This run uses the IHP SG13G2 PDK with a modified .lib file. The gates' delay, capacitance and power values were changed, so the results differ from those of the original IHP SG13G2. The other PDK files (.lef, .gds, wire RC) are unchanged.

File: config.mk
export PLATFORM = ihp-sg13g2
export DESIGN_NAME = multicycle_control_fsm
export DESIGN_NICKNAME = d
export VERILOG_FILES = /design/src/rtl/multicycle_control_fsm.sv
export SDC_FILE = /design/constraint.sdc
export NUM_CORES = 1
export LEC_CHECK = 0
export BUFFER_PORTS_ARGS = -buffer_cell sg13g2_buf_2
export CAP_MARGIN = 10
export CORE_MARGIN = 20
export CORE_UTILIZATION = 40
export CTS_CLUSTER_SIZE = 8
export DETAILED_ROUTE_END_ITERATION = 8
export GPL_TIMING_DRIVEN = 0
export LIB_FILES = /design/modified/sg13g2_stdcell_typ_1p20V_25C.lib
export PLACE_DENSITY = 0.65
export REMOVE_ABC_BUFFERS = 1
export SETUP_SLACK_MARGIN = 0.4
export SYNTH_ARGS = -nofsm -noshare
export SYNTH_HDL_FRONTEND = slang
export SYNTH_SLANG_ARGS = --single-unit
File: constraint.sdc
create_clock -name CLK -period 1.2 [get_ports CLK]
set_clock_uncertainty 0.05 [all_clocks]
set_input_delay 0.12 -clock CLK [delete_from_list [all_inputs] [get_ports CLK]]
set_output_delay 0.12 -clock CLK [all_outputs]
set_load 0.01 [all_outputs]
File: src/rtl/multicycle_control_fsm.sv
// Multicycle MIPS control: FETCH/DECODE/EXEC/MEM/WB sequencing, ihit/dhit stalls, optional memory timeout.
// `define OVERFLOW_TRAP_EN to trap signed overflow of ADD/SUB/ADDI at write-back (sets exc, halts).
module multicycle_control_fsm #(
  parameter int CNT_W       = 32,
  parameter int MEM_TIMEOUT = 0
) (
  input  logic             CLK,
  input  logic             nRST,
  input  logic [5:0]       opcode,
  input  logic [5:0]       funct,
  input  logic             zero,
  input  logic             overflow,
  input  logic             ihit,
  input  logic             dhit,
  output logic             iREN,
  output logic             dREN,
  output logic             dWEN,
  output logic             IRWrite,
  output logic             PCWrite,
  output logic [1:0]       PCSrc,
  output logic             RegWrite,
  output logic [1:0]       RegDst,
  output logic [1:0]       MemToReg,
  output logic [1:0]       ALUSrc,
  output logic             ExtOp,
  output logic [3:0]       alu_op,
  output logic             halt,
  output logic             mem_err,
  output logic             exc,
  output logic [CNT_W-1:0] instr_cnt
);

  localparam logic [5:0] OP_RTYPE = 6'h00, OP_J    = 6'h02, OP_JAL  = 6'h03,
                         OP_BEQ   = 6'h04, OP_BNE  = 6'h05, OP_ADDI = 6'h08,
                         OP_ADDIU = 6'h09, OP_SLTI = 6'h0A, OP_SLTIU = 6'h0B,
                         OP_ANDI  = 6'h0C, OP_ORI  = 6'h0D, OP_XORI = 6'h0E,
                         OP_LUI   = 6'h0F, OP_LW   = 6'h23, OP_SW   = 6'h2B,
                         OP_HALT  = 6'h3F;
  localparam logic [5:0] F_SLL = 6'h00, F_SRL  = 6'h02, F_JR  = 6'h08,
                         F_ADD = 6'h20, F_ADDU = 6'h21, F_SUB = 6'h22,
                         F_SUBU = 6'h23, F_AND = 6'h24, F_OR  = 6'h25,
                         F_XOR = 6'h26, F_NOR  = 6'h27, F_SLT = 6'h2A,
                         F_SLTU = 6'h2B;
  localparam logic [3:0] ALU_SLL = 4'd0, ALU_SRL = 4'd1, ALU_ADD = 4'd2,
                         ALU_SUB = 4'd3, ALU_AND = 4'd4, ALU_OR  = 4'd5,
                         ALU_XOR = 4'd6, ALU_NOR = 4'd7, ALU_SLT = 4'd8,
                         ALU_SLTU = 4'd9;

  localparam int WW = (MEM_TIMEOUT < 2) ? 1 : $clog2(MEM_TIMEOUT + 1);
  localparam bit            TMO_EN  = (MEM_TIMEOUT != 0);
  localparam logic [WW-1:0] TMO_VAL = WW'(MEM_TIMEOUT);

  typedef enum logic [2:0] {
    S_FETCH, S_DECODE, S_EXEC, S_MEMRD, S_MEMWR, S_WB, S_HALTED
  } state_t;

  typedef enum logic [3:0] {
    K_NOP, K_ALU, K_LW, K_SW, K_BEQ, K_BNE, K_J, K_JAL, K_JR, K_HALT
  } kind_t;

  state_t        state, next_state;
  kind_t         kind;
  logic [WW-1:0] wait_cnt;
  logic [1:0]    pc_src_d;
  logic          ov_chk;
  logic          ireq, drd, dwr, irw, pcw, rw;
  logic          pending, hit_now, tmo_now, tmo, count, trap;

  always_comb begin
    kind     = K_NOP;
    RegDst   = 2'd0;
    MemToReg = 2'd1;
    ALUSrc   = 2'd0;
    ExtOp    = 1'b1;
    alu_op   = ALU_ADD;
    pc_src_d = 2'd0;
    ov_chk   = 1'b0;
    case (opcode)
      OP_RTYPE: begin
        kind = K_ALU;
        case (funct)
          F_SLL:  begin alu_op = ALU_SLL; ALUSrc = 2'd2; end
          F_SRL:  begin alu_op = ALU_SRL; ALUSrc = 2'd2; end
          F_JR:   begin kind = K_JR; pc_src_d = 2'd3; end
          F_ADD:  begin alu_op = ALU_ADD; ov_chk = 1'b1; end
          F_ADDU: alu_op = ALU_ADD;
          F_SUB:  begin alu_op = ALU_SUB; ov_chk = 1'b1; end
          F_SUBU: alu_op = ALU_SUB;
          F_AND:  alu_op = ALU_AND;
          F_OR:   alu_op = ALU_OR;
          F_XOR:  alu_op = ALU_XOR;
          F_NOR:  alu_op = ALU_NOR;
          F_SLT:  alu_op = ALU_SLT;
          F_SLTU: alu_op = ALU_SLTU;
          default: kind = K_NOP;
        endcase
      end
      OP_J:    begin kind = K_J; pc_src_d = 2'd2; end
      OP_JAL:  begin kind = K_JAL; pc_src_d = 2'd2; RegDst = 2'd2; MemToReg = 2'd2; end
      OP_BEQ:  begin kind = K_BEQ; pc_src_d = 2'd1; alu_op = ALU_SUB; end
      OP_BNE:  begin kind = K_BNE; pc_src_d = 2'd1; alu_op = ALU_SUB; end
      OP_ADDI: begin kind = K_ALU; RegDst = 2'd1; ALUSrc = 2'd1; ov_chk = 1'b1; end
      OP_ADDIU: begin kind = K_ALU; RegDst = 2'd1; ALUSrc = 2'd1; end
      OP_SLTI: begin kind = K_ALU; RegDst = 2'd1; ALUSrc = 2'd1; alu_op = ALU_SLT; end
      OP_SLTIU: begin kind = K_ALU; RegDst = 2'd1; ALUSrc = 2'd1; alu_op = ALU_SLTU; end
      OP_ANDI: begin kind = K_ALU; RegDst = 2'd1; ALUSrc = 2'd1; ExtOp = 1'b0; alu_op = ALU_AND; end
      OP_ORI:  begin kind = K_ALU; RegDst = 2'd1; ALUSrc = 2'd1; ExtOp = 1'b0; alu_op = ALU_OR; end
      OP_XORI: begin kind = K_ALU; RegDst = 2'd1; ALUSrc = 2'd1; ExtOp = 1'b0; alu_op = ALU_XOR; end
      OP_LUI:  begin kind = K_ALU; RegDst = 2'd1; ALUSrc = 2'd1; ExtOp = 1'b0; MemToReg = 2'd3; end
      OP_LW:   begin kind = K_LW; RegDst = 2'd1; ALUSrc = 2'd1; MemToReg = 2'd0; end
      OP_SW:   begin kind = K_SW; ALUSrc = 2'd1; end
      OP_HALT: kind = K_HALT;
      default: kind = K_NOP;
    endcase
  end

`ifdef OVERFLOW_TRAP_EN
  logic ov_q, exc_q;
  assign exc = exc_q;
`else
  logic unused_overflow;
  assign unused_overflow = overflow;
  assign exc = 1'b0;
`endif

  // Only the hit belonging to the current access is honoured.
  assign pending = (state == S_FETCH) || (state == S_MEMRD) || (state == S_MEMWR);
  assign hit_now = (state == S_FETCH) ? ihit : (pending && dhit);
  assign tmo_now = TMO_EN && pending && !hit_now && (wait_cnt == TMO_VAL);

  always_comb begin
    next_state = state;
    ireq  = 1'b0;
    drd   = 1'b0;
    dwr   = 1'b0;
    irw   = 1'b0;
    pcw   = 1'b0;
    rw    = 1'b0;
    tmo   = 1'b0;
    count = 1'b0;
    trap  = 1'b0;
    case (state)
      S_FETCH: begin
        ireq = 1'b1;
        if (ihit) begin
          irw = 1'b1;
          pcw = 1'b1;
          next_state = S_DECODE;
        end else if (tmo_now) begin
          tmo = 1'b1;
          next_state = S_HALTED;
        end
      end
      S_DECODE: next_state = (kind == K_HALT) ? S_HALTED : S_EXEC;
      S_EXEC: begin
        next_state = S_FETCH;
        count = 1'b1;
        case (kind)
          K_BEQ: pcw = zero;
          K_BNE: pcw = !zero;
          K_J, K_JR: pcw = 1'b1;
          K_JAL: begin pcw = 1'b1; rw = 1'b1; end
          K_LW:  begin next_state = S_MEMRD; count = 1'b0; end
          K_SW:  begin next_state = S_MEMWR; count = 1'b0; end
          K_ALU: begin next_state = S_WB; count = 1'b0; end
          default: ;
        endcase
      end
      S_MEMRD: begin
        drd = 1'b1;
        if (dhit) next_state = S_WB;
        else if (tmo_now) begin tmo = 1'b1; next_state = S_HALTED; end
      end
      S_MEMWR: begin
        dwr = 1'b1;
        if (dhit) begin next_state = S_FETCH; count = 1'b1; end
        else if (tmo_now) begin tmo = 1'b1; next_state = S_HALTED; end
      end
      S_WB: begin
        rw = 1'b1;
        next_state = S_FETCH;
        count = 1'b1;
`ifdef OVERFLOW_TRAP_EN
        if (ov_chk && ov_q) begin
          rw = 1'b0;
          trap = 1'b1;
          count = 1'b0;
          next_state = S_HALTED;
        end
`endif
      end
      S_HALTED: ;
      default: next_state = S_FETCH;
    endcase
  end

  // Strobes are gated by reset so an in-flight access is dropped at the reset edge.
  assign iREN     = ireq & nRST;
  assign dREN     = drd & nRST;
  assign dWEN     = dwr & nRST;
  assign IRWrite  = irw & nRST;
  assign PCWrite  = pcw & nRST;
  assign RegWrite = rw & nRST;
  assign PCSrc    = (state == S_EXEC) ? pc_src_d : 2'd0;
  assign halt     = (state == S_HALTED);

  always_ff @(posedge CLK) begin
    if (!nRST) begin
      state     <= S_FETCH;
      wait_cnt  <= '0;
      instr_cnt <= '0;
      mem_err   <= 1'b0;
    end else begin
      state <= next_state;
      if (pending && !hit_now && !tmo_now) wait_cnt <= wait_cnt + 1'b1;
      else                                 wait_cnt <= '0;
      if (count) instr_cnt <= instr_cnt + 1'b1;
      if (tmo)   mem_err   <= 1'b1;
    end
  end

`ifdef OVERFLOW_TRAP_EN
  always_ff @(posedge CLK) begin
    if (!nRST) begin
      ov_q  <= 1'b0;
      exc_q <= 1'b0;
    end else begin
      if (state == S_EXEC) ov_q <= overflow;
      if (trap) exc_q <= 1'b1;
    end
  end
`else
  logic unused_trap;
  assign unused_trap = trap ^ ov_chk;
`endif

endmodule

File: ihp-sg13g2_excerpts/config.mk
# From ihp-sg13g2/config.mk (excerpt)
# The design's config.mk overrides what is set with ?=.
export DONT_USE_CELLS += \
sg13g2_lgcp_1 \
sg13g2_sighold \
sg13g2_slgcp_1 \
sg13g2_dfrbp_2
export MIN_ROUTING_LAYER    ?= Metal2
export MAX_ROUTING_LAYER    ?= Metal5
File: ihp-sg13g2_excerpts/tech.lef
# From ihp-sg13g2/lef/sg13g2_tech.lef (excerpt)
LAYER Metal1
  TYPE ROUTING ;
  DIRECTION HORIZONTAL ;
  PITCH 0.42 ;
  WIDTH 0.16 ;
END Metal1
LAYER Metal2
  TYPE ROUTING ;
  DIRECTION VERTICAL ;
  PITCH 0.48 ;
  WIDTH 0.20 ;
END Metal2
LAYER Metal3
  TYPE ROUTING ;
  DIRECTION HORIZONTAL ;
  PITCH 0.42 ;
  WIDTH 0.20 ;
END Metal3
LAYER Metal4
  TYPE ROUTING ;
  DIRECTION VERTICAL ;
  PITCH 0.48 ;
  WIDTH 0.20 ;
END Metal4
LAYER Metal5
  TYPE ROUTING ;
  DIRECTION HORIZONTAL ;
  PITCH 0.42 ;
  WIDTH 0.20 ;
END Metal5
# From ihp-sg13g2/lef/sg13g2_stdcell.lef (excerpt)
SITE CoreSite
  CLASS CORE ;
  SIZE 0.48 BY 3.78 ;
END CoreSite
File: ihp-sg13g2_excerpts/setRC.tcl
# From ihp-sg13g2/setRC.tcl (excerpt)
# kohm/um and pF/um, for estimates until the routed wires are extracted.
set_layer_rc -layer Metal2 -resistance 2.53519E-03 -capacitance 1.69121E-04
set_layer_rc -layer Metal3 -resistance 1.54329E-03 -capacitance 1.82832E-04
set_layer_rc -layer Metal4 -resistance 6.31424E-04 -capacitance 1.66454E-04
set_layer_rc -layer Metal5 -resistance 6.84051E-04 -capacitance 8.57431E-05
set_wire_rc -signal -resistance 2.07259E-03 -capacitance 1.73072E-04
set_wire_rc -clock -resistance 2.48603E-03 -capacitance 1.44812E-04
File: ihp-sg13g2_excerpts/modified/cells.lib
/* modified .lib (not the original values) */
/* Excerpt of the modified library that the flow read. It holds, for a selection of cell families,
   the type with the most instances after synthesis of the first run. It also covers part of the
   worst setup path after layout of the first run. Delay tables are given for some arcs of that
   path, cut to the rows and columns near its slews and loads. Further tables are examples, with
   their first few index points only. Other cells, attributes and tables are omitted. */
/* /design/modified/sg13g2_stdcell_typ_1p20V_25C.lib (modified) */
library (sg13g2_stdcell_typ_1p20V_25C) {
  delay_model : table_lookup;
  capacitive_load_unit (1,pf);
  leakage_power_unit : "1pW";
  time_unit : "1ns";
  voltage_unit : "1V";
  nom_voltage : 1.2;
  power_lut_template (POWER_7x7ds1) {
    variable_1 : input_transition_time;
    variable_2 : total_output_net_capacitance;
  }
  lu_table_template (TIMING_DELAY_7x7ds1) {
    variable_1 : input_net_transition;
    variable_2 : total_output_net_capacitance;
  }
  power_lut_template (passive_POWER_7x1ds1) {
    variable_1 : input_transition_time;
  }
  cell (sg13g2_a21oi_1) {
    area : 9.072;
    cell_leakage_power : 98.4502;
    pin (Y) {
      direction : "output";
      function : "!((A1*A2)+B1)";
      timing () {
        related_pin : "A1";
        timing_sense : negative_unate;
        timing_type : combinational;
        cell_fall (TIMING_DELAY_7x7ds1) {
          index_1 ("0.0966, 0.174");
          index_2 ("0.001, 0.0234");
          values ( \
            "0.0603967, 0.155133", \
            "0.0764423, 0.187648" \
          );
        }
      }
      internal_power () {
        related_pin : "B1";
        rise_power (POWER_7x7ds1) {
          index_1 ("0.0186, 0.0966");
          index_2 ("0.001, 0.0234, 0.039");
          values ( \
            "0.00110239, 0.00132234, 0.00130205", \
            "0.00107317, 0.00120001, 0.00122361" \
          );
        }
      }
    }
    pin (A1) {
      direction : "input";
      capacitance : 0.00434004;
    }
    pin (A2) {
      direction : "input";
      capacitance : 0.00439127;
    }
    pin (B1) {
      direction : "input";
      capacitance : 0.00414474;
    }
  }
  cell (sg13g2_and2_1) {
    area : 9.072;
    cell_leakage_power : 105.96;
    pin (X) {
      direction : "output";
      function : "(A*B)";
      timing () {
        related_pin : "A";
        timing_sense : positive_unate;
        timing_type : combinational;
        cell_rise (TIMING_DELAY_7x7ds1) {
          index_1 ("0.0186, 0.0966");
          index_2 ("0.001, 0.0234");
          values ( \
            "0.0371266, 0.0756459", \
            "0.0551528, 0.0942172" \
          );
        }
      }
    }
    pin (A) {
      direction : "input";
      capacitance : 0.00305107;
    }
    pin (B) {
      direction : "input";
      capacitance : 0.00304334;
    }
  }
  cell (sg13g2_buf_1) {
    area : 7.2576;
    cell_leakage_power : 99.2853;
    pin (X) {
      direction : "output";
      function : "A";
    }
    pin (A) {
      direction : "input";
      capacitance : 0.00296504;
    }
  }
  cell (sg13g2_buf_16) {
    area : 45.36;
    pin (X) {
      direction : "output";
      function : "A";
      timing () {
        related_pin : "A";
        timing_sense : positive_unate;
        timing_type : combinational;
        cell_fall (TIMING_DELAY_7x7ds1) {
          index_1 ("0.0186, 0.0966");
          index_2 ("0.001, 0.3744");
          values ( \
            "0.0359801, 0.0738492", \
            "0.0570895, 0.0956962" \
          );
        }
      }
    }
    pin (A) {
      direction : "input";
      capacitance : 0.0223354;
    }
  }
  cell (sg13g2_dfrbpq_1) {
    area : 48.9888;
    cell_leakage_power : 433.939;
    pin (Q) {
      direction : "output";
      function : "IQ";
    }
    pin (CLK) {
      direction : "input";
      capacitance : 0.00384986;
      internal_power () {
        rise_power (passive_POWER_7x1ds1) {
          index_1 ("0.0186, 0.0966, 0.174");
          values ( \
            "0.00916884, 0.00884821, 0.00887013" \
          );
        }
      }
    }
    pin (D) {
      direction : "input";
      capacitance : 0.00197327;
    }
    pin (RESET_B) {
      direction : "input";
      capacitance : 0.00707046;
    }
    ff (IQ,IQN) {
      clear : "RESET_B'";
      clocked_on : "CLK";
      next_state : "D";
    }
  }
  cell (sg13g2_dfrbpq_2) {
    area : 50.8032;
    pin (Q) {
      direction : "output";
      function : "IQ";
      timing () {
        related_pin : "CLK";
        timing_sense : non_unate;
        timing_type : rising_edge;
        cell_rise (TIMING_DELAY_7x7ds1) {
          index_1 ("0.0186, 0.0966");
          index_2 ("0.001, 0.0468");
          values ( \
            "0.159105, 0.227283", \
            "0.194777, 0.262946" \
          );
        }
      }
    }
    pin (CLK) {
      direction : "input";
      capacitance : 0.00386289;
    }
    pin (D) {
      direction : "input";
      capacitance : 0.00197836;
    }
    pin (RESET_B) {
      direction : "input";
      capacitance : 0.0071317;
    }
    ff (IQ,IQN) {
      clear : "RESET_B'";
      clocked_on : "CLK";
      next_state : "D";
    }
  }
  cell (sg13g2_inv_1) {
    area : 5.4432;
    cell_leakage_power : 66.7834;
    pin (Y) {
      direction : "output";
      function : "!(A)";
      timing () {
        related_pin : "A";
        timing_sense : negative_unate;
        timing_type : combinational;
        cell_rise (TIMING_DELAY_7x7ds1) {
          index_1 ("0.0186, 0.0966, 0.174");
          index_2 ("0.001, 0.0234, 0.039");
          values ( \
            "0.01748, 0.0721624, 0.108916", \
            "0.0338584, 0.108272, 0.146491", \
            "0.0420404, 0.136876, 0.179551" \
          );
        }
      }
    }
    pin (A) {
      direction : "input";
      capacitance : 0.00384238;
    }
  }
  cell (sg13g2_mux2_1) {
    area : 18.144;
    cell_leakage_power : 263.583;
    pin (X) {
      direction : "output";
      function : "(!S*A0)+(S*A1)";
      timing () {
        related_pin : "A0";
        timing_sense : positive_unate;
        timing_type : combinational;
        cell_rise (TIMING_DELAY_7x7ds1) {
          index_1 ("0.0186, 0.0966, 0.174");
          index_2 ("0.001, 0.0234, 0.039");
          values ( \
            "0.0528785, 0.100146, 0.129856", \
            "0.0766482, 0.124138, 0.153913", \
            "0.0928234, 0.140911, 0.170782" \
          );
        }
      }
    }
    pin (A0) {
      direction : "input";
      capacitance : 0.00308641;
    }
    pin (A1) {
      direction : "input";
      capacitance : 0.00320192;
    }
    pin (S) {
      direction : "input";
      capacitance : 0.00560584;
    }
  }
  cell (sg13g2_nand2_2) {
    area : 10.8864;
    pin (Y) {
      direction : "output";
      function : "!(A*B)";
      timing () {
        related_pin : "B";
        timing_sense : negative_unate;
        timing_type : combinational;
        cell_fall (TIMING_DELAY_7x7ds1) {
          index_1 ("0.0186, 0.0966");
          index_2 ("0.001, 0.0468");
          values ( \
            "0.0248195, 0.0985569", \
            "0.0424431, 0.125913" \
          );
        }
      }
    }
    pin (A) {
      direction : "input";
      capacitance : 0.00676586;
    }
    pin (B) {
      direction : "input";
      capacitance : 0.00691289;
    }
  }
  cell (sg13g2_nand3_1) {
    area : 9.072;
    cell_leakage_power : 51.439;
    pin (Y) {
      direction : "output";
      function : "!(A*B*C)";
    }
    pin (A) {
      direction : "input";
      capacitance : 0.00348452;
    }
    pin (B) {
      direction : "input";
      capacitance : 0.00364148;
    }
    pin (C) {
      direction : "input";
      capacitance : 0.0036048;
    }
  }
  cell (sg13g2_nor2_1) {
    area : 7.2576;
    cell_leakage_power : 84.582;
    pin (Y) {
      direction : "output";
      function : "!(A+B)";
    }
    pin (A) {
      direction : "input";
      capacitance : 0.00316231;
    }
    pin (B) {
      direction : "input";
      capacitance : 0.00303582;
    }
  }
  cell (sg13g2_nor2b_2) {
    area : 12.7008;
    pin (Y) {
      direction : "output";
      function : "!(A+!B_N)";
      timing () {
        related_pin : "B_N";
        timing_sense : positive_unate;
        timing_type : combinational;
        cell_rise (TIMING_DELAY_7x7ds1) {
          index_1 ("0.0186, 0.0966");
          index_2 ("0.001, 0.0468");
          values ( \
            "0.0667737, 0.181885", \
            "0.0990964, 0.214308" \
          );
        }
      }
    }
    pin (A) {
      direction : "input";
      capacitance : 0.00589852;
    }
    pin (B_N) {
      direction : "input";
      capacitance : 0.00278769;
    }
  }
  cell (sg13g2_o21ai_1) {
    area : 9.072;
    cell_leakage_power : 115.242;
    pin (Y) {
      direction : "output";
      function : "!((A1+A2)*B1)";
      timing () {
        related_pin : "A1";
        timing_sense : negative_unate;
        timing_type : combinational;
        cell_rise (TIMING_DELAY_7x7ds1) {
          index_1 ("0.0186, 0.0966, 0.174");
          index_2 ("0.001, 0.0234, 0.039");
          values ( \
            "0.0668415, 0.223627, 0.330984", \
            "0.0953483, 0.256032, 0.363672", \
            "0.113884, 0.283765, 0.391799" \
          );
        }
      }
      internal_power () {
        related_pin : "B1";
        rise_power (POWER_7x7ds1) {
          index_1 ("0.0186, 0.0966");
          index_2 ("0.001, 0.0234, 0.039");
          values ( \
            "0.00139817, 0.00182217, 0.00181587", \
            "0.00127155, 0.00162731, 0.00165948" \
          );
        }
      }
    }
    pin (A1) {
      direction : "input";
      capacitance : 0.00411329;
    }
    pin (A2) {
      direction : "input";
      capacitance : 0.00407553;
    }
    pin (B1) {
      direction : "input";
      capacitance : 0.00391575;
    }
  }
  cell (sg13g2_or3_1) {
    area : 12.7008;
    cell_leakage_power : 152.404;
    pin (X) {
      direction : "output";
      function : "(A+B+C)";
      timing () {
        related_pin : "A";
        timing_sense : positive_unate;
        timing_type : combinational;
        cell_rise (TIMING_DELAY_7x7ds1) {
          index_1 ("0.0186, 0.0966, 0.174");
          index_2 ("0.001, 0.0234, 0.039");
          values ( \
            "0.0445439, 0.0912159, 0.121376", \
            "0.072755, 0.119699, 0.149831", \
            "0.0919349, 0.139633, 0.169739" \
          );
        }
      }
    }
    pin (A) {
      direction : "input";
      capacitance : 0.00342438;
    }
    pin (B) {
      direction : "input";
      capacitance : 0.00333647;
    }
    pin (C) {
      direction : "input";
      capacitance : 0.00317207;
    }
  }
  cell (sg13g2_tiehi) {
    area : 7.2576;
    cell_leakage_power : 59.2274;
    pin (L_HI) {
      direction : "output";
      function : "1";
    }
  }
  cell (sg13g2_xnor2_1) {
    area : 14.5152;
    cell_leakage_power : 140.232;
    pin (Y) {
      direction : "output";
      function : "!(A^B)";
      timing () {
        related_pin : "A";
        timing_sense : non_unate;
        timing_type : combinational;
        cell_rise (TIMING_DELAY_7x7ds1) {
          index_1 ("0.0186, 0.0966, 0.174");
          index_2 ("0.001, 0.0234, 0.039");
          values ( \
            "0.0467806, 0.160317, 0.237658", \
            "0.0704665, 0.187981, 0.265636", \
            "0.0851806, 0.211876, 0.290201" \
          );
        }
      }
    }
    pin (A) {
      direction : "input";
      capacitance : 0.00781429;
    }
    pin (B) {
      direction : "input";
      capacitance : 0.00707275;
    }
  }
}
# results with the modified .lib
# --- Word-level counts from Yosys, hierarchy flattened ---
# Cells that the tools add are included.
word_totals:
  mem_bits_rw: 0
  elab_cells: 101
  n_memories: 0
  in_bits: 18
  ff_bits: 35
  output_inout_bits: 54
  rom_bits: 0
  latch_bits: 0
classes:
  mux: 30
  order_cmp: 0
  add_sub_neg: 1
  reduce_logical: 16
  bitwise: 7
  n_shift: 0
  div_mod_pow: 0
  multipliers: 0
  n_eq_ne: 45
op_table:
  columns: ["op", "count"]
  rows:
  - ["6-bit equality test (second input constant)", 13]
  - ["4-bit case mux with 9 select lines", 2]
  - ["6-bit by 4-bit equality test with 1-bit output (second input constant)", 9]
  - ["32-bit by 1-bit adder with 32-bit output (second input constant)", 1]
  - ["4-bit case mux with 7 select lines", 1]
  - ["6-bit by 2-bit equality test with 1-bit output (second input constant)", 3]
  - ["3-bit case mux with 6 select lines", 1]
  - ["4-bit by 3-bit equality test with 1-bit output (second input constant)", 4]
  - ["6-bit by 3-bit equality test with 1-bit output (second input constant)", 2]
  - ["6-bit zero test", 2]
  - ["3-bit 2-to-1 mux", 4]
  - ["2-bit case mux with 3 select lines", 2]
  - ["12-bit OR reduction", 1]
  - ["10-bit OR reduction", 1]
  - ["3-bit equality test (second input constant)", 3]
  - ["1-bit 2-to-1 mux", 9]
  - ["3-bit case mux with 3 select lines", 1]
  - ["9-bit OR reduction", 1]
  - ["4-bit by 2-bit equality test with 1-bit output (second input constant)", 2]
  - ["4-bit equality test (second input constant)", 2]
  - ["2-bit case mux with 2 select lines", 2]
  - ["4-bit case mux with 2 select lines", 1]
  - ["2-bit OR reduction", 4]
  - ["8-bit OR reduction", 1]
  - ["14 further kinds", 27]

# --- Depth between registers and ports, before layout ---
# Gate-level depths: netlist of the first run.
logic_depth:
  depth_word: 9
  mapped_depth: 9
  mapped_depth_nobuf: 6

# --- Worst setup path before layout of the first run ---
# OpenSTA, ideal clock, no wires.
synth_path:
  kind: "reg2reg"
  from: "reg instr_cnt[1]"
  to: "reg instr_cnt[31]"
  slack_ns: 0.013
  arrival_ns: 1.024
  setup_ns: 0.113
  path_stages_with_launch: 7
  period_less_slack_ns: 1.187
  t_required_ns: 1.037
  n_path_buf: 0
  cell_sequence: "dfrbpq_1 -> nand4_1 -> nor4_2 -> and4_1 -> nand3_1 -> nor3_2 -> mux2_1"
synth_between:
  elab_chain_cells: 1
synth_rtl:
  columns: ["element", "line", "rtl"]
  rows:
  - ["from (decl)", "30", "output logic [CNT_W-1:0] instr_cnt"]
  - ["from (signal assigned)", "217", "if (count) instr_cnt <= instr_cnt + 1'b1;"]
  - ["32-bit by 1-bit adder with 32-bit output", "217", null]
# No other way between the ends.
# A chain may end at the register's enable or synchronous reset.

# --- Worst setup path after layout of the first run ---
layout_path:
  from: "reg state[1]"
  to: "reg instr_cnt[30]"
layout_between:
  elab_chain_cells: 2
  word_cells_on_any_way: 4
  cone_classes: "3 x eq/ne; 1 x mux"
layout_rtl:
  columns: ["element", "line", "rtl"]
  rows:
  - ["from (decl)", "61", "state_t state, next_state;"]
  - ["from (signal assigned)", "214", "state <= next_state;"]
  - ["3-bit equality test / 3-bit by 2-bit equality test with 1-bit output (equally long branches)", "142", "case (state)"]
  - ["1-bit case mux with 3 select lines *", "142", null]
# Mark *: on every way between the ends. The rest lies on a longest branch, timed or not.

# --- Cells and area after synthesis of the first run, for the excerpt's cell types ---
synth_cell_usage:
  columns: ["cell", "count", "area_um2"]
  rows:
  - ["o21ai_1", 46, 417.3]
  - ["a21oi_1", 45, 408.2]
  - ["dfrbpq_1", 35, 1714.6]
  - ["or3_1", 31, 393.7]
  - ["nand3_1", 20, 181.4]
  - ["buf_1", 20, 145.2]
  - ["and2_1", 17, 154.2]
  - ["nor2_1", 14, 101.6]
  - ["inv_1", 8, 43.5]
  - ["xnor2_1", 2, 29.0]
  - ["mux2_1", 1, 18.1]
  - ["tiehi", 1, 7.3]
  - ["types not in the excerpt (19)", 92, 946.9]
  - ["all cells", 332, 4561.2]

# --- Slew, load and delay along the final worst setup path of the first run ---
# Loads are pin plus wire capacitance. Wire resistance can move a delay away from a plain table lookup.
layout_path_start:
  kind: "reg2reg"
  launch_clk_at_ns: 0.1283
layout_path_arcs:
  columns: ["cell", "arc", "edges", "input_wire_delay_ns", "input_slew_ns", "fanout", "load_pF", "arc_delay_ns"]
  rows:
  - ["dfrbpq_2", "CLK -> Q", "rise -> rise", 0.0000, 0.0254, 2, 0.0187, 0.1884]
  - ["buf_8", "A -> X", "rise -> rise", 0.0003, 0.0480, 4, 0.0299, 0.0463]
  - ["nor2b_2", "B_N -> Y", "rise -> rise", 0.0004, 0.0164, 2, 0.0132, 0.0964]
  - ["nand2_2", "B -> Y", "rise -> fall", 0.0001, 0.0594, 3, 0.0197, 0.0661]
  - ["o21ai_1", "A2 -> Y", "fall -> rise", 0.0003, 0.0588, 1, 0.0065, 0.1131]
  - ["a22oi_1", "A1 -> Y", "rise -> fall", 0.0001, 0.1013, 2, 0.0109, 0.1096]
  - ["buf_2", "A -> X", "fall -> fall", 0.0002, 0.0879, 2, 0.0297, 0.0752]
  - ["buf_8", "A -> X", "fall -> fall", 0.0005, 0.0334, 5, 0.0594, 0.0511]
  - ["buf_16", "A -> X", "fall -> fall", 0.0017, 0.0213, 8, 0.0377, 0.0403]
  - ["o21ai_1", "A1 -> Y", "fall -> rise", 0.0003, 0.0130, 1, 0.0070, 0.1071]
  - ["a21oi_1", "A1 -> Y", "rise -> fall", 0.0001, 0.1022, 1, 0.0040, 0.0745]
layout_capture:
  arrival_ns: 1.1004
  t_required_ns: 1.1651
  slack_ns: 0.0647

# results with the modified .lib
==> run_results.csv, run 1 <==
group,metric,value,unit
synth,synth_top_area_share,0.376,
global_route,grt_max_degree,9,
finish,layout_commonest_cell,"buf_2",
timing,rsz0062_at_grt,"true",
pwr,power.share.clock,0.163,
clocking,cts_tree,"built",
finish,area_growth,53.2,%
clocking,clk_pin_slew,0.03,ns
global_route,grt.total_usage,0.0727,
timing,worst_slack,0.0647,ns
synth,synth-main-ff-cell,"dfrbpq_1",
pwr,comb_power_share,0.431,
clocking,clk_path_buf_depth,2,
timing,hold_slack,0.0691,ns
synth,syn-cell-area,0.00456,mm^2
critical_path,r2r_start,"state[1]",
timing,drv_fanout,0,
routing,drtPass1Iterations,4,
synth,synth_cells,332,
clocking,cts_root_buf,"buf_4",
die,io_pins,72,
routing,wl_metal3,4.87,mm
routing,routedWlPerCell,23.4,um
pwr,p_int,2.28,mW
finish,instances_no_fill,520,
timing,final-setup-viol-count,0,
finish,num-nets-final,535,
die,core_area,0.0109,mm^2
clocking,htreeDepth,3,
finish,regArea,0.00174,mm^2
routing,vias_per_cell,5.83,
die,dieHeight,147,um
clocking,numCtsBuffers,9,
die,fp.dieArea,0.0215,mm^2
pwr,power.density,495,mW/mm^2
timing,period_share,0.946,
routing,dr_wl_metal4,396,um
global_route,metal4_usage,0.00129,
critical_path,reg2reg_slack,0.06,ns
clocking,hold_buffers,0,
critical_path,crit_type,"flop to flop",
synth,yosysWarnings,1,
critical_path,path_buf_inv,4,
critical_path,cp.required,1.17,ns
global_route,grt_util_metal2,0.199,
pwr,power_frac_seq,0.406,
place,pre_cts_slack,-0.276,ns
synth,synth.top_cells.by_area,"dfrbpq_1, o21ai_1, a21oi_1, or3_1, nand3_1",
clocking,insertion_delay,0.13,ns
finish,multiInputGateArea,0.00278,mm^2
routing,drc,0,
pwr,power,3.46,mW
pwr,swShare,0.342,
die,num_tap_cells,0,
place,dpl.cell_count,443,
global_route,grt_remaining_overflow,0,
timing,fmax,881,MHz
timing,layout_min_cycle_time,1.14,ns
critical_path,worstPathArrival,1.10,ns
global_route,grt_pass1_vias,2857,
place,gp_congestion,0.549,
finish,final_util,0.642,
place,dpl-instance-area,0.00548,mm^2
finish,num-fill-cells,563,
timing,max-slew-margin-rel,0.941,
global_route,grt-busiest-layer,"Metal2",
synth,synth.distinct_cells,31,
finish,postLayoutCellArea,0.00699,mm^2
routing,ant_nets,0,
run_status,status,"finished, final reports clean",
critical_path,cp-end-kind,"flop",
synth,ys_seq_area_frac,0.376,
finish,drive_gt1_frac,0.333,
finish,final_cell_mix,"buf_2, o21ai_1, buf_1",
pwr,irDropWorstVdd,5180,uV
place,io_buffers,68,
critical_path,cp_top_family,"compound AO/OA/AOI/OAI gates",
timing,final_hold_viol_count,0,
hold_path,worstHoldStart,"nRST",
die,rows,27,
pwr,p_leak,287,nW
timing,slew_viol_final,0,
die,die_x,147,um
hold_path,min_to,"state[1]",
finish,n_antenna_cell,0,
die,initial_core_util,0.419,
critical_path,cp_max_fo,8,
critical_path,ff2ff_path_depth,10,
hold_path,holdPathStages,2,
routing,vias,3029,
critical_path,start_kind,"flop",
critical_path,crit-reg2reg-capture,"instr_cnt[30]",
synth,yosysTopAreaCell,"dfrbpq_1",
critical_path,worst_path_max_delay_cell,"dfrbpq_2",
job,maxCapViolations,0,
routing,metal2Wirelength,6.93,mm
routing,routed_wl,12.2,mm
place,dp_hpwl,8.16,mm
clocking,cts.sinks,35,
critical_path,slowest_delay,0.19,ns
timing,tns,0,ns
synth,avgSynthCellArea,13.7,um^2
routing,drt_iter0_markers,230,
synth,synth_seq_cells,35,
timing,tightest_slew,0.148,ns
global_route,grt_pass1_wl,18.1,mm
pwr,switchingPower,1.18,mW
hold_path,hold_class,"input port to flop",
critical_path,cp_cell_sequence,"buf_8, nor2b_2, nand2_2, o21ai_1, a22oi_1, buf_2, buf_8, buf_16, o21ai_1, a21oi_1",
global_route,grt_use_metal3,0.103,
global_route,antenna_found_initial,0,
-- final cells by class --
class                           count  share of cell area
Multi-Input combinational cell    264               0.398
Clock buffer                        9              0.0187
Timing Repair Buffer              162               0.285
Tie cell                           37              0.0384
Sequential cell                    35               0.249
Clock inverter                      5             0.00390
Inverter                            8             0.00701
-- power groups by stage --
| stage | registers (mW) | clock network [mW] | logic, mW |
|---|---|---|---|
| after floorplan | 1.45 | 0 | 0.377 |
| after global placement | 1.46 | 0 | 0.495 |
| after detailed placement | 1.42 | 0 | 0.695 |
| after CTS | 1.40 | 0.589 | 1.31 |
| after global routing | 1.41 | 0.639 | 1.59 |
| final | 1.41 | 0.564 | 1.49 |
-- per-layer routing --
layer	vias to the layer above	part of all wire
Metal1	1570	-
Metal5	-	0
Metal3	85	0.40
Metal4	0	0.032
Metal2	1374	0.57
-- worst max path at each step --
stage	from	to	depth (start not counted)
3_5_place_dp	state[1]	instr_cnt[12]	10
3_3_place_gp	state[2]	instr_cnt[27]	6
2_1_floorplan	state[2]	instr_cnt[10]	6
5_1_grt	instr_cnt[2]	instr_cnt[31]	9
4_1_cts	state[1]	instr_cnt[30]	10
6_report	state[1]	instr_cnt[30]	10
-- registers in the layout (all words and copies together), names as in the netlist --
register / flops
state: 3
instr_cnt: 32
-- what timing repair did --
| item | 4_1_cts | 5_1_grt |
|---|---|---|
| resized for setup | 110 | 33 |
| setup buffers | 51 | 12 |
| setup endpoints to repair | 54 | 52 |
| pin swaps | 93 | 36 |
-- synth_stat cells, types with 2 or more instances --
cell and n:
and2_1 17, a22oi_1 5, nand2_1 17, and3_1 4, and4_1 4, a21oi_1 45
a221oi_1 2, inv_1 8, nor2_1 14, a21o_1 5, buf_1 20, or2_1 4
nor2b_1 7, nor3_1 8, xnor2_1 2, nand3_1 20, or4_1 2, nor4_1 5
dfrbpq_1 35, or3_1 31, nand4_1 8, nor3_2 2, nand2b_1 12, buf_2 3
o21ai_1 46
-- kinds of logic (layout without fill, tap and decap cells) --
logic type | after synthesis | count (layout) | synth area share
AO/OA/AOI/OAI | 103 | 103 | 0.213
multiplexers | 1 | 1 | 0.00398
other | 2 | 37 | 0.00318
XOR/XNOR | 3 | 3 | 0.00955
flip-flops | 35 | 35 | 0.376
AND/OR/NAND/NOR | 157 | 157 | 0.347
buffers and inverters | 31 | 184 | 0.0473
Power figures use the tool's default switching activity.
==> inputs of run 2 (changes only) <==
Settings changed: CORE_ASPECT_RATIO set to 2.
# results with the modified .lib
==> run_results.csv, run 2 (synthesis results as in run 1) <==
group,metric,value,unit
finish,largest_register_ffs,32,
global_route,grt_pass1_wl,19.5,mm
timing,slew_viol_final,0,
routing,ant_nets,0,
timing,final-setup-viol-count,0,
place,io_buffers,68,
critical_path,cp.required,1.14,ns
critical_path,worstPathArrival,1.09,ns
timing,tightest_slew,0.136,ns
clocking,cts_tree,"built",
finish,final_cell_mix,"buf_2, buf_1, o21ai_1",
timing,hold_slack,0.104,ns
finish,layout_commonest_cell,"buf_2",
job,maxCapViolations,0,
place,dp_hpwl,8.97,mm
routing,vias,3223,
timing,worst_slack,0.0515,ns
global_route,grt_pass1_vias,2891,
critical_path,start_kind,"flop",
pwr,irDropWorstVdd,7810,uV
timing,period_share,0.957,
clocking,clk_path_buf_depth,2,
critical_path,cp_max_fo,3,
pwr,comb_power_share,0.401,
finish,final_util,0.649,
timing,rsz0062_at_grt,"true",
hold_path,worstHoldStart,"nRST",
routing,wl_metal3,4.78,mm
pwr,power,3.73,mW
pwr,p_int,2.47,mW
finish,num-nets-final,550,
clocking,hold_buffers,0,
finish,instances_no_fill,535,
routing,routedWlPerCell,25.1,um
run_status,status,"finished, final reports clean",
routing,drtPass1Iterations,6,
clocking,cts_root_buf,"buf_8",
finish,top_register,"instr_cnt",
timing,tns,0,ns
finish,area_growth,57.1,%
global_route,antenna_found_initial,0,
place,pre_cts_slack,-0.299,ns
hold_path,hold_class,"input port to flop",
die,die_x,116,um
pwr,power.share.clock,0.220,
critical_path,cp-end-kind,"flop",
pwr,power.density,520,mW/mm^2
routing,metal2Wirelength,7.21,mm
routing,dr_wl_metal4,1.43,mm
die,rows,39,
timing,drv_fanout,0,
finish,top_regs,"instr_cnt x32, state x3",
critical_path,r2r_start,"instr_cnt[1]",
clocking,htreeDepth,3,
pwr,power_frac_seq,0.378,
die,num_tap_cells,0,
place,dpl-instance-area,0.00548,mm^2
routing,drc,0,
place,gp_congestion,0.561,
routing,drt_iter0_markers,239,
timing,fmax,871,MHz
die,core_area,0.0110,mm^2
die,initial_core_util,0.413,
critical_path,crit_type,"flop to flop",
clocking,cts.sinks,35,
clocking,clk_pin_slew,0.02,ns
clocking,numCtsBuffers,9,
critical_path,crit_path_start,"instr_cnt[1]",
clocking,insertion_delay,0.10,ns
place,dpl.cell_count,442,
global_route,grt.total_usage,0.0803,
finish,n_antenna_cell,0,
routing,routed_wl,13.4,mm
routing,vias_per_cell,6.02,
critical_path,reg2reg_slack,0.05,ns
finish,postLayoutCellArea,0.00717,mm^2
timing,max-slew-margin-rel,0.946,
die,io_pins,72,
pwr,switchingPower,1.26,mW
timing,final_hold_viol_count,0,
global_route,grt_max_degree,9,
pwr,p_leak,287,nW
finish,drive_gt1_frac,0.307,
die,fp.dieArea,0.0221,mm^2
pwr,swShare,0.337,
timing,layout_min_cycle_time,1.15,ns
global_route,grt_remaining_overflow,0,
die,dieHeight,191,um
run 2: changes by cell type in the layout (fill, tap and decap cells not counted), moves of 3 or more:
cell,delta
nor3_2,-3
a21oi_2,-5
nor3_1,+3
buf_1,+16
buf_4,-9
a21oi_1,+5
buf_16,+4
run 2: layout make-up:
type                            instances  area (um^2)
Clock buffer                            9          212
Timing Repair Buffer                  177         2140
Multi-Input combinational cell        264         2720
Fill cell                             572         3870
Clock inverter                          5         27.2
Sequential cell                        35         1740
Tie cell                               37          269
Inverter                                8         54.4
run 2: power by group through the flow:
stage          sequential (mW)  combinational, mW  clock (mW)
2_1_floorplan             1.45              0.377           0
3_3_place_gp              1.46              0.507           0
3_5_place_dp              1.42              0.719           0
4_1_cts                   1.41               1.16       0.838
5_1_grt                   1.41               1.59       0.892
6_report                  1.41               1.50       0.820
run 2: worst max-delay path, cell delays in order (launching register included):
cell	delay, ns
dfrbpq_2	0.17
nand4_1	0.09
buf_2	0.06
nor4_2	0.14
buf_2	0.08
buf_8	0.04
and4_1	0.09
nand3_1	0.06
buf_2	0.06
nor3_2	0.08
mux2_1	0.11
run 2: metal layers:
layer | GRT usage | share of wire | vias up
Metal4 | 0.0105 | 0.11 | 0
Metal3 | 0.0963 | 0.36 | 186
Metal5 | 0 | 0 | -
Metal2 | 0.237 | 0.54 | 1439
Metal1 | - | - | 1598
run 2: worst paths after layout:
path | end | depth (start not counted)
max | instr_cnt[31] | 10
max reg2reg | instr_cnt[31] | 10
min reg2reg | instr_cnt[31] | 2
min | state[1] | 2
run 2: what timing repair did:
item | CTS | global route
endpoints found under the setup margin | 53 | 49
setup buffers | 61 | 18
hold endpoints to repair | 0 | 0
pin swaps | 60 | 41
gates resized for setup | 104 | 30
==> inputs of run 3 (changes only) <==
Settings changed: BUFFER_PORTS_ARGS -buffer_cell sg13g2_buf_2 to -buffer_cell sg13g2_buf_4.
# results with the modified .lib
==> run_results.csv, run 3 (synthesis results as in run 1) <==
group,metric,value,unit
run_status,status,"finished, final reports clean",
global_route,antenna_found_initial,0,
critical_path,crit_path_start,"state[2]",
hold_path,hold_class,"input port to flop",
place,dpl-instance-area,0.00586,mm^2
timing,period_share,0.981,
finish,layout_commonest_cell,"buf_1",
finish,num-fill-cells,516,
critical_path,critPathMostFrequentCell,"buf_1",
critical_path,slowest_delay,0.18,ns
clocking,insertion_delay,0.10,ns
routing,vias,3191,
pwr,p_int,2.70,mW
routing,ant_nets,0,
timing,fmax,849,MHz
routing,vias_per_cell,5.83,
finish,final_cell_mix,"buf_1, buf_4, o21ai_1",
pwr,switchingPower,1.38,mW
global_route,grt_pass1_vias,2946,
clocking,clk_pin_slew,0.02,ns
routing,drc,0,
pwr,p_leak,267,nW
clocking,cts.sinks,35,
finish,postLayoutCellArea,0.00782,mm^2
finish,final_util,0.708,
finish,largest_register_ffs,32,
timing,layout_min_cycle_time,1.18,ns
global_route,grt_remaining_overflow,0,
place,dp_hpwl,9.03,mm
finish,num-nets-final,562,
global_route,grt_max_degree,9,
finish,top_regs,"instr_cnt x32, state x3",
clocking,htreeDepth,3,
critical_path,cp_max_fo,5,
clocking,cts_root_buf,"buf_8",
clocking,cts_tree,"built",
routing,drt_iter0_markers,287,
pwr,power.density,521,mW/mm^2
critical_path,r2r_start,"state[2]",
die,fp.dieArea,0.0221,mm^2
routing,drtPass1Iterations,4,
finish,drive_gt1_frac,0.335,
critical_path,crit_end,"state[1]",
place,io_buffers,68,
die,core_area,0.0110,mm^2
critical_path,crit-reg2reg-capture,"state[1]",
global_route,grt.total_usage,0.0782,
finish,n_antenna_cell,0,
place,gp_congestion,0.553,
routing,routed_wl,13.2,mm
pwr,comb_power_share,0.452,
global_route,grt_pass1_wl,19.2,mm
pwr,swShare,0.338,
timing,hold_slack,0.0871,ns
die,initial_core_util,0.413,
timing,rsz0062_at_grt,"true",
die,io_pins,72,
critical_path,cp-end-kind,"flop",
critical_path,cp.required,1.14,ns
clocking,clk_path_buf_depth,2,
finish,area_growth,71.4,%
critical_path,cp_cell_sequence,"buf_1, buf_1, buf_1, buf_1, buf_1, buf_1, buf_1, buf_1, buf_1, buf_1, buf_1, buf_1, buf_1, buf_1, buf_2, buf_8, o21ai_1, o21ai_1, and2_1",
timing,tns,0,ns
timing,worst_slack,0.0224,ns
timing,tightest_slew,0.139,ns
finish,top_register,"instr_cnt",
place,dpl.cell_count,444,
die,num_tap_cells,0,
clocking,numCtsBuffers,9,
timing,final_hold_viol_count,0,
pwr,power_frac_seq,0.347,
clocking,hold_buffers,0,
routing,routedWlPerCell,24.1,um
critical_path,worstPathArrival,1.12,ns
critical_path,start_kind,"flop",
critical_path,worst_path_max_delay_cell,"dfrbpq_1",
critical_path,ff2ff_path_depth,19,
timing,drv_fanout,0,
place,pre_cts_slack,-0.288,ns
job,maxCapViolations,0,
pwr,power.share.clock,0.202,
pwr,irDropWorstVdd,6560,uV
timing,max-slew-margin-rel,0.944,
die,die_x,116,um
critical_path,reg2reg_slack,0.02,ns
finish,instances_no_fill,547,
timing,final-setup-viol-count,0,
timing,slew_viol_final,0,
critical_path,crit_type,"flop to flop",
die,dieHeight,191,um
die,rows,39,
pwr,power,4.07,mW
run 3: worst min path at each step:
stage / from / to / slack (ns) / depth (start not counted)
floorplan: nRST / state[1] / 0.13 / 1
global placement: nRST / state[1] / 0.19 / 2
detailed placement: nRST / state[1] / 0.19 / 2
CTS: nRST / state[1] / 0.08 / 2
global route: nRST / state[1] / 0.08 / 2
finish: nRST / state[1] / 0.09 / 2
run 3: power groups by stage:
stage / clock network (mW) / logic (mW) / registers (mW)
CTS: 0.838 / 1.53 / 1.42
floorplan: 0 / 0.377 / 1.45
global route: 0.898 / 1.95 / 1.41
finish: 0.821 / 1.84 / 1.41
global placement: 0 / 0.536 / 1.46
detailed placement: 0 / 0.755 / 1.42
run 3: routing by layer:
| metal | part of all wire | wire length, um | global-route usage | up-vias |
|---|---|---|---|---|
| Metal5 | 0 | 0 | 0 | - |
| Metal4 | 0.071 | 932 | 0.00504 | 0 |
| Metal3 | 0.37 | 4880 | 0.101 | 115 |
| Metal2 | 0.56 | 7360 | 0.225 | 1447 |
| Metal1 | - | - | - | 1629 |
run 3: final cells by class:
cell class / instances / area (um^2) / share of cell area
Multi-Input combinational cell: 264 / 2770 / 0.354
Tie cell: 37 / 269 / 0.0343
Clock buffer: 9 / 212 / 0.0272
Timing Repair Buffer: 189 / 2750 / 0.351
Sequential cell: 35 / 1740 / 0.223
Inverter: 8 / 49.0 / 0.00627
Clock inverter: 5 / 27.2 / 0.00348
run 3: worst max-delay path, delay by kind of cell, from the launching register on:
family | cells | cell delay (ns)
DFF | 1 | 0.18
AOI/OAI and AO/OA | 2 | 0.15
and+or+nand+nor | 1 | 0.06
buffers and inverters | 16 | 0.65
run 3: timing repair:
| action | in CTS | in global routing |
|---|---|---|
| resized for setup | 113 | 42 |
| endpoints found under the setup margin | 53 | 52 |
| setup buffers | 51 | 38 |
| pin swaps | 50 | 42 |
